### src/rtl/mc_pkg.sv
// Shared encodings for the multicycle ARM-subset control unit.
// CMD_CMP exists only when CMP_NOWRITE_EN is defined.
package mc_pkg;

  localparam int MC_STATE_W = 4;

  typedef enum logic [MC_STATE_W-1:0] {
    FETCH    = 4'd0,
    DECODE   = 4'd1,
    MEMADR   = 4'd2,
    MEMRD    = 4'd3,
    MEMWB    = 4'd4,
    MEMWR    = 4'd5,
    EXECUTER = 4'd6,
    EXECUTEI = 4'd7,
    ALUWB    = 4'd8,
    BRANCH   = 4'd9,
    UNKNOWN  = 4'd10
  } state_e;

  typedef enum logic [1:0] {
    ALU_ADD = 2'b00,
    ALU_SUB = 2'b01,
    ALU_AND = 2'b10,
    ALU_ORR = 2'b11
  } alu_ctrl_e;

  localparam logic [3:0] CMD_AND = 4'b0000;
  localparam logic [3:0] CMD_SUB = 4'b0010;
  localparam logic [3:0] CMD_ADD = 4'b0100;
  localparam logic [3:0] CMD_ORR = 4'b1100;
`ifdef CMP_NOWRITE_EN
  localparam logic [3:0] CMD_CMP = 4'b1010;
`endif

  localparam logic [3:0] COND_EQ = 4'b0000;
  localparam logic [3:0] COND_NE = 4'b0001;
  localparam logic [3:0] COND_CS = 4'b0010;
  localparam logic [3:0] COND_CC = 4'b0011;
  localparam logic [3:0] COND_MI = 4'b0100;
  localparam logic [3:0] COND_PL = 4'b0101;
  localparam logic [3:0] COND_VS = 4'b0110;
  localparam logic [3:0] COND_VC = 4'b0111;
  localparam logic [3:0] COND_HI = 4'b1000;
  localparam logic [3:0] COND_LS = 4'b1001;
  localparam logic [3:0] COND_GE = 4'b1010;
  localparam logic [3:0] COND_LT = 4'b1011;
  localparam logic [3:0] COND_GT = 4'b1100;
  localparam logic [3:0] COND_LE = 4'b1101;
  localparam logic [3:0] COND_AL = 4'b1110;

  localparam logic [1:0] RES_ALUOUT    = 2'b00;
  localparam logic [1:0] RES_DATA      = 2'b01;
  localparam logic [1:0] RES_ALURESULT = 2'b10;

  localparam logic [1:0] SRCB_RD2  = 2'b00;
  localparam logic [1:0] SRCB_IMM  = 2'b01;
  localparam logic [1:0] SRCB_FOUR = 2'b10;

  // flags are packed {N,Z,C,V}
  function automatic logic cond_holds(input logic [3:0] cond, input logic [3:0] flags);
    logic n, z, c, v, res;
    {n, z, c, v} = flags;
    case (cond)
      COND_EQ: res = z;
      COND_NE: res = ~z;
      COND_CS: res = c;
      COND_CC: res = ~c;
      COND_MI: res = n;
      COND_PL: res = ~n;
      COND_VS: res = v;
      COND_VC: res = ~v;
      COND_HI: res = c & ~z;
      COND_LS: res = ~c | z;
      COND_GE: res = (n == v);
      COND_LT: res = (n != v);
      COND_GT: res = ~z & (n == v);
      COND_LE: res = z | (n != v);
      COND_AL: res = 1'b1;
      default: res = 1'b0;
    endcase
    return res;
  endfunction

endpackage

### src/rtl/mc_cond_logic.sv
// Architectural flags, condition evaluation and strobe gating.
// The condition verdict is frozen when DECODE retires and gates all later strobes.
module mc_cond_logic
  import mc_pkg::*;
(
  input  logic       clk,
  input  logic       reset,
  input  logic [3:0] cond_i,
  input  logic [3:0] alu_flags_i,
  input  logic [1:0] flag_w_i,
  input  logic       capture_i,
  input  logic       pcs_i,
  input  logic       next_pc_i,
  input  logic       reg_w_i,
  input  logic       mem_w_i,
  output logic       pc_write_o,
  output logic       reg_write_o,
  output logic       mem_write_o
);

  logic [3:0] flags_q, flags_d;
  logic       cond_ex_q, cond_ex_d;
  logic       cond_ex;

  always_comb begin
    cond_ex   = cond_holds(cond_i, flags_q);
    cond_ex_d = capture_i ? cond_ex : cond_ex_q;
    flags_d   = flags_q;
    // A failed condition leaves the flags untouched
    if (cond_ex_q) begin
      if (flag_w_i[1]) flags_d[3:2] = alu_flags_i[3:2];
      if (flag_w_i[0]) flags_d[1:0] = alu_flags_i[1:0];
    end
  end

  always_ff @(posedge clk or posedge reset) begin
    if (reset) begin
      flags_q   <= 4'b0000;
      cond_ex_q <= 1'b0;
    end else begin
      flags_q   <= flags_d;
      cond_ex_q <= cond_ex_d;
    end
  end

  assign mem_write_o = mem_w_i & cond_ex_q;
  assign reg_write_o = reg_w_i & cond_ex_q & ~pcs_i;
  assign pc_write_o  = next_pc_i | (pcs_i & cond_ex_q);

endmodule

### src/rtl/mc_control_unit.sv
// Main FSM and decoders of the multicycle ARM-subset control unit.
// Define CMP_NOWRITE_EN to decode CMP as a flag-only SUB.
module mc_control_unit
  import mc_pkg::*;
#(
  parameter int STATE_W = MC_STATE_W
) (
  input  logic        clk,
  input  logic        reset,
  input  logic [19:0] Instr,
  input  logic [3:0]  ALUFlags,
  output logic        PCWrite,
  output logic        MemWrite,
  output logic        RegWrite,
  output logic        IRWrite,
  output logic        AdrSrc,
  output logic [1:0]  RegSrc,
  output logic        ALUSrcA,
  output logic [1:0]  ALUSrcB,
  output logic [1:0]  ResultSrc,
  output logic [1:0]  ImmSrc,
  output logic [1:0]  ALUControl
);

  logic [STATE_W-1:0] state_q, state_d;

  logic [3:0] cond;
  logic [1:0] op;
  logic [5:0] funct;
  logic [3:0] rd;
  logic [3:0] cmd;
  logic       unused_rn;

  // Instr carries bits [31:12], so local indices are offset by 12
  assign cond      = Instr[19:16];
  assign op        = Instr[15:14];
  assign funct     = Instr[13:8];
  assign unused_rn = ^Instr[7:4];
  assign rd        = Instr[3:0];
  assign cmd       = funct[4:1];

  logic next_pc, reg_w, mem_w, branch, alu_op;
  logic no_write, reg_w_eff, pcs;
  logic [1:0] flag_w;

  always_ff @(posedge clk or posedge reset) begin
    if (reset) state_q <= FETCH;
    else       state_q <= state_d;
  end

  always_comb begin
    state_d   = state_q;
    next_pc   = 1'b0;
    reg_w     = 1'b0;
    mem_w     = 1'b0;
    branch    = 1'b0;
    alu_op    = 1'b0;
    IRWrite   = 1'b0;
    AdrSrc    = 1'b0;
    ALUSrcA   = 1'b0;
    ALUSrcB   = SRCB_RD2;
    ResultSrc = RES_ALUOUT;
    case (state_q)
      FETCH: begin
        IRWrite   = 1'b1;
        next_pc   = 1'b1;
        ALUSrcA   = 1'b1;
        ALUSrcB   = SRCB_FOUR;
        ResultSrc = RES_ALURESULT;
        state_d   = DECODE;
      end
      DECODE: begin
        ALUSrcA   = 1'b1;
        ALUSrcB   = SRCB_FOUR;
        ResultSrc = RES_ALURESULT;
        case (op)
          2'b00:   state_d = funct[5] ? EXECUTEI : EXECUTER;
          2'b01:   state_d = MEMADR;
          2'b10:   state_d = BRANCH;
          default: state_d = UNKNOWN;
        endcase
      end
      MEMADR: begin
        ALUSrcB = SRCB_IMM;
        state_d = funct[0] ? MEMRD : MEMWR;
      end
      MEMRD: begin
        AdrSrc  = 1'b1;
        state_d = MEMWB;
      end
      MEMWB: begin
        ResultSrc = RES_DATA;
        reg_w     = 1'b1;
        state_d   = FETCH;
      end
      MEMWR: begin
        AdrSrc  = 1'b1;
        mem_w   = 1'b1;
        state_d = FETCH;
      end
      EXECUTER: begin
        alu_op  = 1'b1;
        state_d = ALUWB;
      end
      EXECUTEI: begin
        ALUSrcB = SRCB_IMM;
        alu_op  = 1'b1;
        state_d = ALUWB;
      end
      ALUWB: begin
        reg_w   = 1'b1;
        state_d = FETCH;
      end
      BRANCH: begin
        ALUSrcB   = SRCB_IMM;
        ResultSrc = RES_ALURESULT;
        branch    = 1'b1;
        state_d   = FETCH;
      end
      UNKNOWN: state_d = FETCH;
      default: state_d = FETCH;
    endcase
  end

  // Unsupported commands fall back to ADD and never touch the flags
  always_comb begin
    ALUControl = ALU_ADD;
    flag_w     = 2'b00;
    if (alu_op) begin
      case (cmd)
        CMD_ADD: begin
          ALUControl = ALU_ADD;
          flag_w     = {funct[0], funct[0]};
        end
        CMD_SUB: begin
          ALUControl = ALU_SUB;
          flag_w     = {funct[0], funct[0]};
        end
        CMD_AND: begin
          ALUControl = ALU_AND;
          flag_w     = {funct[0], 1'b0};
        end
        CMD_ORR: begin
          ALUControl = ALU_ORR;
          flag_w     = {funct[0], 1'b0};
        end
`ifdef CMP_NOWRITE_EN
        CMD_CMP: begin
          ALUControl = ALU_SUB;
          flag_w     = 2'b11;
        end
`endif
        default: begin
          ALUControl = ALU_ADD;
          flag_w     = 2'b00;
        end
      endcase
    end
  end

`ifdef CMP_NOWRITE_EN
  // Memory ops can alias cmd=1010 through their P/U/B/W bits, so qualify on op
  assign no_write = (op == 2'b00) && (cmd == CMD_CMP);
`else
  assign no_write = 1'b0;
`endif

  assign reg_w_eff = reg_w & ~no_write;
  assign pcs       = ((rd == 4'hF) & reg_w_eff) | branch;

  assign ImmSrc = op;
  assign RegSrc = {op == 2'b01, op == 2'b10};

  mc_cond_logic u_cond (
    .clk         (clk),
    .reset       (reset),
    .cond_i      (cond),
    .alu_flags_i (ALUFlags),
    .flag_w_i    (flag_w),
    .capture_i   (state_q == DECODE),
    .pcs_i       (pcs),
    .next_pc_i   (next_pc),
    .reg_w_i     (reg_w_eff),
    .mem_w_i     (mem_w),
    .pc_write_o  (PCWrite),
    .reg_write_o (RegWrite),
    .mem_write_o (MemWrite)
  );

endmodule

### config.mk
export PLATFORM = ihp-sg13g2
export DESIGN_NAME = mc_control_unit
export DESIGN_NICKNAME = d
export VERILOG_FILES = /design/src/rtl/mc_pkg.sv /design/src/rtl/mc_cond_logic.sv /design/src/rtl/mc_control_unit.sv
export SDC_FILE = /design/constraint.sdc
export NUM_CORES = 1
export LEC_CHECK = 0
export BUFFER_PORTS_ARGS = -buffer_cell sg13g2_buf_4
export CAP_MARGIN = 15
export CORE_AREA = 20 20 83 86
export CTS_CLUSTER_DIAMETER = 60
export DETAILED_ROUTE_END_ITERATION = 10
export DIE_AREA = 0 0 103 106
export GPL_ROUTABILITY_DRIVEN = 0
export SLEW_MARGIN = 15
export SYNTH_ARGS = -nofsm -noshare
export SYNTH_HDL_FRONTEND = slang
export SYNTH_SLANG_ARGS = --single-unit
export TNS_END_PERCENT = 30
### constraint.sdc
create_clock -name clk -period 1.8 [get_ports clk]
set_clock_uncertainty 0.05 [all_clocks]
set_input_delay 0.27 -clock clk [delete_from_list [all_inputs] [get_ports clk]]
set_output_delay 0.27 -clock clk [all_outputs]
set_load 0.1 [all_outputs]
==> run metrics, run 1 <==
status completed; PortBufs 37; post-CTS sizing 0; commonest cells after routing, fill and taps aside buf_4, nor2_1, o21ai_1; final net count 171; largest net degree at the start of global routing 9; global-route wire length before repair 5390 µm; fin crit period 1.50 ns; Remaining DRCs 0; overall power 1.41 mW; setup TNS 0 ns; initial cell density of the core 38.6%; drt via density 5.66; WP buf/inv 2; yosys synthesis warning count 1; row count 16; n_diodes 0; slowest stage delay, CP ~0.24 ns; TritonCTS Buffers 3; CP cell instances buf_1, nor2b_1, nand3b_1, nor3_1, buf_4; WL Metal4 12 µm; Startpoint Class flop; crit-path leading delay family simple AND/OR/NAND/NOR gates; Die X 103 µm; LEAKAGE 124 nW; Hold Fails Final Rpt 0; clock root buffer buf_2; PwrDens 711 nW/µm²; endpoints failing setup 0; Clock Tree Buf Depth 2; total I/O pin count 42; CP Capture Type output port; Slew @ Worst Pin 0.190 ns; Crit Path Max Fanout 5; TritonRoute pass-1 iters 4; routed length on Metal3 approximately 1600 µm; # H-tree levels 1; commonest non-fill, non-tap cell in the layout buf_4; die area between 10000 and 15000 µm²; MaxCap Viol Count 0; Max Freq 0.667 GHz; post-synth net total 132; WP data required 1.48 ns; initial antenna violation count 0; Layout area overhead 35.9%; DRT iter0 DRCs 53; Core Util, Final 52.4%; Die Ht approximately 110 µm; worst rel slew slack 92.4%; Post-DP HPWL approximately 2900 µm; synth unique cells 27; clock sinks 9; top_reg_cell synth dfrbpq_1; Tot GR Track Use around 4.5%; DRT antenna net count 0; clock slew at reported path FFs 0.05 ns; Critical Path Slowest Stage Cell dfrbpq_1; n_taps 0; ratio of cells with drive above 1 in the final layout 30.6%; gr ovfl total 0; period utilization 83.3%; vias in the first global route 866; unrepaired setup endpoints after global routing false; CTS Hold Bufs 0; Worst Path Arrival 1.18 ns; max-fanout violation count 0; post-synthesis sequential area ratio a little under a third; Cells after Synth 106; Post-Syn Area 1460 µm²; Vias 815; HP Class primary input to flop; wire length on Metal2 between 1500 and 2000 µm; WS Path Type flop to output port; per-cell routed wire length between 20 and 25 µm; WL final 3420 µm; Yosys reg bits 9; Post-CTS Setup Bufs 0; syn avg cell area 13.7 µm²; CTS tree done; Core Region between 3000 and 4000 µm²; VDD IR-drop max 0.00639 V; final max-slew violation count 0; Worst-Skew Late Latency 0.16 ns
through the flow:
| step | worst slack [ns] | instance area [µm²] | hold WS (ns) | instances |
|---|---|---|---|---|
| 3_5_place_dp | 0.474 | 1950 | 0.288 | 140 |
| 5_1_grt | 0.163 | 1980 | 0.238 | 144 |
| 2_1_floorplan | -0.204 | 1470 | 0.249 | 106 |
| 4_1_cts | 0.285 | 1980 | 0.252 | 144 |
| 3_3_place_gp | 0.478 | 1950 | 0.285 | 140 |
| 6_report | 0.301 | 1980 | 0.254 | 144 |
area by class of cell:
| class | instances | area [µm²] |
|---|---|---|
| Fill cell | 231 | 1800 |
| Multi-Input combinational cell | 84 | 902 |
| Timing Repair Buffer | 42 | 573 |
| Sequential cell | 9 | 441 |
| Inverter | 5 | 29.0 |
| Clock buffer | 3 | 27.2 |
| Clock inverter | 1 | 5.44 |
metal layers:
layer | GRT usage [%] | share of wire [%]
Metal2 | 11.1 | 53
Metal5 | 0 | 0
Metal4 | 0 | 0.35
Metal3 | 7.31 | 47
worst register-to-register path: stages (launching register included):
cell	delay, ns
dfrbpq_1	0.24
buf_1	0.14
nand2b_2	0.08
nor3_2	0.11
and4_1	0.23
mux2_1	0.17
cell families after synthesis:
kind of cell	count (synthesis)	share of synthesized area (%)
muxes	8	9.98
and+or+nand+nor	49	31.9
AOI/OAI and AO/OA	22	14.3
xor gates and xnor gates	5	4.99
DFF	9	30.3
buffers and inverters	13	8.48
flip-flops by register name (all words and copies together), names as in the netlist:
register          count
state_q               4
u_cond.flags_q        4
u_cond.cond_ex_q      1
where the power goes:
group	switching, mW	internal (mW)
combinational	0.628	0.282
sequential	0.0591	0.362
clock	0.0414	0.0347
total	0.728	0.679
cell usage after synthesis, types with 2 or more instances:
library cell / instances / area share [%]
a21oi_1: 8 / 5.0
a22oi_1: 3 / 2.2
buf_1: 4 / 2.0
buf_2: 2 / 1.2
buf_8: 2 / 3.2
dfrbpq_1: 9 / 30
inv_1: 4 / 1.5
mux2_1: 8 / 10
nand2b_1: 5 / 3.1
nand3b_1: 4 / 3.5
nand4_1: 3 / 2.2
nor2_1: 11 / 5.5
nor2b_1: 9 / 5.6
nor3_1: 6 / 3.7
nor4_1: 2 / 1.5
o21ai_1: 10 / 6.2
or2_1: 3 / 1.9
xnor2_1: 3 / 3.0
xor2_1: 2 / 2.0
worst paths after layout:
path / from / to / slack (ns) / depth (start not counted)
min in group asynchronous: reset / u_cond.flags_q[1] / 0.35 / 2
min reg2reg: state_q[3] / state_q[3] / 0.30 / 1
max reg2reg: state_q[2] / u_cond.flags_q[2] / 0.67 / 5
min: ALUFlags[2] / u_cond.flags_q[2] / 0.25 / 2
max: state_q[2] / ALUControl[1] / 0.30 / 5
max in group asynchronous: reset / state_q[0] / 1.14 / 3
No activity file was read; power rests on OpenSTA's default activity.
==> inputs of run 2 (changes only) <==
--- a/config.mk
+++ b/config.mk
@@ -5,6 +5,7 @@
 export SDC_FILE = /design/constraint.sdc
 export NUM_CORES = 1
 export LEC_CHECK = 0
+export ABC_AREA = 1
 export BUFFER_PORTS_ARGS = -buffer_cell sg13g2_buf_4
 export CAP_MARGIN = 15
 export CORE_AREA = 20 20 83 86
==> constraint.sdc (replaced) <==
create_clock -name clk -period 1.49 [get_ports clk]
set_clock_uncertainty 0.05 [all_clocks]
set_input_delay 0.2235 -clock clk [delete_from_list [all_inputs] [get_ports clk]]
set_output_delay 0.2235 -clock clk [all_outputs]
set_load 0.1 [all_outputs]
==> run 2 against run 1 <==
  * First-iteration DRC count is 51% lower
  * Highest routed layer unchanged
  * Largest power group unchanged
  * Critical endpoint is now PCWrite
  * Final cell count is 7.6% higher
  * Hold slack worse by 0.073 ns
  * Via count is 1.3% higher
  * Register-to-register slack worse by 0.25 ns
  * Synthesized area is 8.7% lower
  * Clock power is 26% higher
  * Critical path depth stayed put
  * Sequential share of layout area is 1.1 points higher
  * Power is 14% higher
==> run metrics, run 2 <==
WS Path Type flop to output port; Setup crit end PCWrite; Synth top area share 33.2% (+2.9 points); post-CTS sizing 0 (unchanged); worst rel slew slack 92.1% (-0.34 points); overall power 1.60 mW (+14%); Layout area overhead 42.1%; post-synthesis xor/xnor area fraction 0% (-5.0 points); post-synth net total 142 (+7.6%); Die Ht 106 µm (unchanged); Crit Path Max Fanout 8 (+3); post-synthesis sequential area ratio 33.2% (+2.9 points); Slew @ Worst Pin 0.199 ns (+0.00863 ns); Post-CTS Setup Bufs 0 (unchanged); post-synthesis compound-gate area fraction 9.84% (-4.5 points); top cells by area, synth dfrbpq_1, nand2_1, nand3_1; Startpoint Class flop; worst r2r path cells 7 (+2); clock slew at reported path FFs 0.05 ns (about the same); Vias 826 (+1.3%); WL final 3280 µm (-4.0%); global-route wire length before repair 5430 µm (+0.67%); R2R Setup Slk 0.42 ns (-0.25 ns); total I/O pin count 42 (unchanged); VDD IR-drop max 0.00354 V (-45%); DRT antenna net count 0 (unchanged); Largest regs state_q: 4 flops, u_cond.flags_q: 4 flops, u_cond.cond_ex_q: 1 flops; top cells by count, synth nand2_1, inv_1, nand3_1, nor2_1, dfrbpq_1; r2r endpoint u_cond.flags_q[2]; largest net degree at the start of global routing 9 (unchanged); Remaining DRCs 0 (unchanged); die area 10900 µm² (unchanged); CP Capture Type output port; mux cell area share after synthesis 1.37% (-8.6 points); Clock Tree Buf Depth 2 (unchanged); HP Class primary input to flop; initial cell density of the core 35.2% (-3.4 points); Tot GR Track Use 4.55% (+0.077 points); GR peak layer Metal2; per-cell routed wire length 21.2 µm (-11%); n_taps 0 (unchanged); Die X 103 µm (unchanged); PwrDens 848 nW/µm² (+19%); largest family of logic cells by synthesized area simple AND/OR/NAND/NOR gates; TritonCTS Buffers 3 (unchanged); top_reg_cell synth dfrbpq_1; Metal4 usage 0% (unchanged); clock root buffer buf_2; final max-slew violation count 0 (unchanged); n_diodes 0 (unchanged); synth unique cells 21 (-22%); Core Region 3770 µm² (unchanged); fill cell count 237 (+2.6%); commonest non-fill, non-tap cell in the layout buf_4; MaxCap Viol Count 0 (unchanged); CTS tree done; Max Freq 0.754 GHz; setup TNS 0 ns (unchanged); multi-input logic area 764 µm² (-15%); LEAKAGE 129 nW (+4.0%); fin crit period 1.33 ns; commonest cells after routing, fill and taps aside buf_4, nand2_1, inv_1; Hold Fails Final Rpt 0 (unchanged); Worst Path Arrival 1.05 ns (-0.13 ns); syn avg cell area 11.4 µm² (-17%); period utilization 89.0%; register area 441 µm² (unchanged); routing usage on Metal2 10.7% (-0.41 points); post-synthesis simple-gate area fraction 46.0% (+14 points); DRT iter0 DRCs 26 (-51%); max-fanout violation count 0 (unchanged); drt via density 5.33 (-5.8%); ratio of cells with drive above 1 in the final layout 32.3% (+1.7 points); yosys synthesis warning count 1 (unchanged); gr ovfl total 0 (unchanged); Post-Syn Area 1330 µm² (-8.7%); cell taking the most area after synthesis dfrbpq_1; Worst-Skew Late Latency 0.15 ns (about the same); status completed; GR Util Metal3 7.87% (+0.56 points); Cells after Synth 116 (+9.4%); PortBufs 37 (unchanged); row count 16 (unchanged); Worst Setup SP state_q[0]; initial antenna violation count 0 (unchanged); final net count 182 (+6.4%); Post-DP HPWL 2900 µm (-1.5%); clock sinks 9 (unchanged); CTS Hold Bufs 0 (unchanged); WP data required 1.22 ns (-0.26 ns); # H-tree levels 1 (unchanged); most frequent cell after synthesis nand2_1; unrepaired setup endpoints after global routing false; vias in the first global route 879 (+1.5%); Yosys reg bits 9 (unchanged); TritonRoute pass-1 iters 4 (unchanged); R2R Path Start state_q[2]; endpoints failing setup 0 (unchanged)
## run 2: worst max-delay path, stage by stage (launching register included)
cell and delay (ns):
dfrbpq_1 0.25, nor2_1 0.13, o21ai_1 0.09, o21ai_1 0.12
a21o_1 0.14, buf_4 0.17
## run 2: logic make-up (layout without fill, tap and decap cells)
logic type,count (synthesis),in the layout
simple gates,71,71
buf+inv,21,60
compound gates,14,14
flops,9,9
mux,1,1
## run 2: per-layer routing
| layer | vias up | routed length, µm | part of all wire, % |
|---|---|---|---|
| Metal5 | - | 0 | 0 |
| Metal4 | 0 | 15 | 0.46 |
| Metal3 | 5 | 1650 | 50 |
| Metal2 | 368 | 1620 | 49 |
| Metal1 | 453 | - | - |
## run 2: worst min-delay path by stage
stage | from | endpoint | slack [ns] | depth (start not counted)
5_1_grt | Instr[8] | state_q[1] | 0.19 | 3
3_3_place_gp | u_cond.flags_q[1] | u_cond.flags_q[1] | 0.25 | 2
4_1_cts | ALUFlags[3] | u_cond.flags_q[3] | 0.18 | 3
6_report | Instr[8] | state_q[1] | 0.18 | 3
3_5_place_dp | u_cond.flags_q[1] | u_cond.flags_q[1] | 0.26 | 2
2_1_floorplan | u_cond.flags_q[1] | u_cond.flags_q[1] | 0.23 | 2
## run 2: final cells by class
class	count	area share [%]
Clock inverter	1	0.288
Clock buffer	3	1.44
Timing Repair Buffer	38	28.8
Inverter	18	5.58
Sequential cell	9	23.4
Multi-Input combinational cell	86	40.5
## run 2: power breakdown
group / switching, mW / total (mW) / internal (mW)
Clock: 0.0540 / 0.0961 / 0.0421
Sequential: 0.0538 / 0.484 / 0.431
Combinational: 0.735 / 1.02 / 0.285
Total: 0.843 / 1.60 / 0.757
## run 2: metrics by stage
| stage | instances | hold slack (ns) | area, µm² | setup slack (ns) | utilization [%] |
|---|---|---|---|---|---|
| 2_1_floorplan | 116 | 0.230 | 1330 | -0.178 | - |
| 3_3_place_gp | 151 | 0.253 | 1850 | 0.354 | 49.1 |
| 3_5_place_dp | 151 | 0.257 | 1850 | 0.337 | 49.1 |
| 6_report | 155 | 0.181 | 1890 | 0.164 | 50.0 |
| 5_1_grt | 155 | 0.187 | 1890 | 0.0557 | 50.0 |
| 4_1_cts | 155 | 0.178 | 1890 | 0.152 | 50.0 |
==> inputs of run 3 (changes only) <==
--- a/config.mk
+++ b/config.mk
@@ -5,7 +5,6 @@
 export SDC_FILE = /design/constraint.sdc
 export NUM_CORES = 1
 export LEC_CHECK = 0
-export ABC_AREA = 1
 export BUFFER_PORTS_ARGS = -buffer_cell sg13g2_buf_4
 export CAP_MARGIN = 15
 export CORE_AREA = 20 20 83 86
==> run 3 against run 2 <==
  * Final cell count decreased by 7.1%
  * Setup slack got worse by 0.041 ns
  * Cell area increased by 5.4%
  * Flip-flop and latch count unchanged
  * Count of clock-buffer cells in the layout unchanged
  * Core utilization increased by 2.7 points
  * Wire length increased by 5.7%
  * Sequential share of layout area decreased by 1.2 points
  * First-iteration DRC count increased by 42%
  * Register-to-register slack got worse by 0.09 ns
  * Combinational power increased by 9%
  * Global-route usage decreased by 0.077 points
  * Largest cell class unchanged
==> run metrics, run 3 (synthesis gave the netlist of run 1 again) <==
routed length on Metal3 1760 µm (+6.6%); fill cell count 224 (-5.5%); ratio of cells with drive above 1 in the final layout 31.3% (-1.0 points); fin crit period 1.37 ns (+0.0414 ns); initial antenna violation count 0 (unchanged); slowest stage delay, CP 0.23 ns (-0.02 ns); CP cell instances buf_1, nor2b_1, and2_1, a21oi_1, o21ai_1, buf_4; commonest non-fill, non-tap cell in the layout buf_4; MaxCap Viol Count 0 (unchanged); Core Util, Final 52.7% (+2.7 points); WL final 3470 µm (+5.7%); die area 10900 µm² (unchanged); Largest regs state_q: 4 flops, u_cond.flags_q: 4 flops, u_cond.cond_ex_q: 1 flops; Core Region 3770 µm² (unchanged); DR top layer Metal4; WS Path Type flop to output port; WP data required 1.22 ns (about the same); endpoints failing setup 0 (unchanged); status completed; overall power 1.71 mW (+6.7%); commonest cells after routing, fill and taps aside buf_4, nor2_1, o21ai_1; CP Capture Type output port; clock slew at reported path FFs 0.05 ns (about the same); PwrDens 859 nW/µm² (+1.3%); row count 16 (unchanged); PortBufs 37 (unchanged); unrepaired setup endpoints after global routing false; initial cell density of the core 38.6% (+3.4 points); drt via density 5.86 (+10%); max-fanout violation count 0 (unchanged); worst rel slew slack 91.5% (-0.56 points); multi-input logic area 913 µm² (+19%); largest net degree at the start of global routing 9 (unchanged); Worst Path Arrival 1.09 ns (+0.04 ns); wire length on Metal2 1630 µm (+1.1%); Remaining DRCs 0 (unchanged); final net count 171 (-6.0%); Hold Fails Final Rpt 0 (unchanged); TritonRoute pass-1 iters 4 (unchanged); VDD IR-drop max 0.00948 V (+170%); Max Freq 0.731 GHz (-3.0%); crit-path leading delay family buffers and inverters; total I/O pin count 42 (unchanged); Die X 103 µm (unchanged); Clock Tree Buf Depth 2 (unchanged); Finished Layout Cells 144 (-7.1%); HP Class primary input to flop; Startpoint Class flop; LEAKAGE 124 nW (-3.7%); n_taps 0 (unchanged); per-cell routed wire length 24.1 µm (+14%); final max-slew violation count 0 (unchanged); register area 441 µm² (unchanged); Post-DP HPWL 2980 µm (+3.1%); Layout area overhead 36.7%; Crit Path Max Fanout 6 (-2); # H-tree levels 1 (unchanged); vias in the first global route 863 (-1.8%); Post-CTS Setup Bufs 0 (unchanged); DRT iter0 DRCs 37 (+42%); Slew @ Worst Pin 0.213 ns (+0.0140 ns); Tot GR Track Use 4.47% (-0.077 points); DRT antenna net count 0 (unchanged); Die Ht 106 µm (unchanged); Vias 844 (+2.2%); post-CTS sizing 0 (unchanged); CTS tree done; clock sinks 9 (unchanged); n_diodes 0 (unchanged); period utilization 91.8% (+2.8 points); Critical Path Slowest Stage Cell dfrbpq_1; Worst-Skew Late Latency 0.16 ns (about the same); WP buf/inv 2 (+1); CTS Hold Bufs 0 (unchanged); global-route wire length before repair 5350 µm (-1.5%); TritonCTS Buffers 3 (unchanged); clock root buffer buf_2; Placed Instances 140 (-7.3%); gr ovfl total 0 (unchanged); WL Metal4 75 µm (+400%)
[run 3: cell types whose count changed in the layout (fill, tap and decap cells not counted), moves of 6 or more]
cell / delta
nand3_1: -15
nand2_1: -22
inv_1: -12
mux2_1: +7
nor2b_1: +6
[run 3: power breakdown]
group / switching (mW) / internal (mW) / total, mW
logic: 0.764 / 0.341 / 1.11
clock network: 0.0501 / 0.0419 / 0.0921
registers: 0.0732 / 0.438 / 0.511
total: 0.887 / 0.821 / 1.71
[run 3: final cells by class]
cell class | instances | area share (%)
clock buffers | 3 | 1.37
clock inverters | 1 | 0.274
inverters | 5 | 1.46
multi-input cells | 84 | 45.9
flip-flops and latches | 9 | 22.2
repair buffers | 42 | 28.8
[run 3: metal layers]
metal,vias up,GRT usage (%)
Metal3,20,7.60
Metal2,374,10.7
Metal1,450,-
Metal4,0,0
Metal5,-,0
[run 3: path summary, 6_finish.rpt]
kind                                        from                end  slack, ns  cells after the start
worst max-delay path                  state_q[2]         ALUSrcB[0]       0.12                      6
worst min-delay path                 ALUFlags[1]  u_cond.flags_q[1]       0.20                      2
worst max register to register        state_q[2]  u_cond.flags_q[0]       0.33                      5
worst min register to register  u_cond.cond_ex_q   u_cond.cond_ex_q       0.30                      2
max in group asynchronous                  reset         state_q[1]       0.90                      3
min in group asynchronous                  reset  u_cond.flags_q[2]       0.22                      2
[run 3: metrics by stage]
stage	setup slack, ns	TNS (ns)	cell area (µm²)	hold WS, ns
after floorplan	-0.340	-1.32	1480	0.249
after global placement	0.286	0	1960	0.282
after detailed placement	0.253	0	1960	0.294
after CTS	0.115	0	1990	0.196
after global routing	0.00471	0	1990	0.186
final	0.123	0	1990	0.202
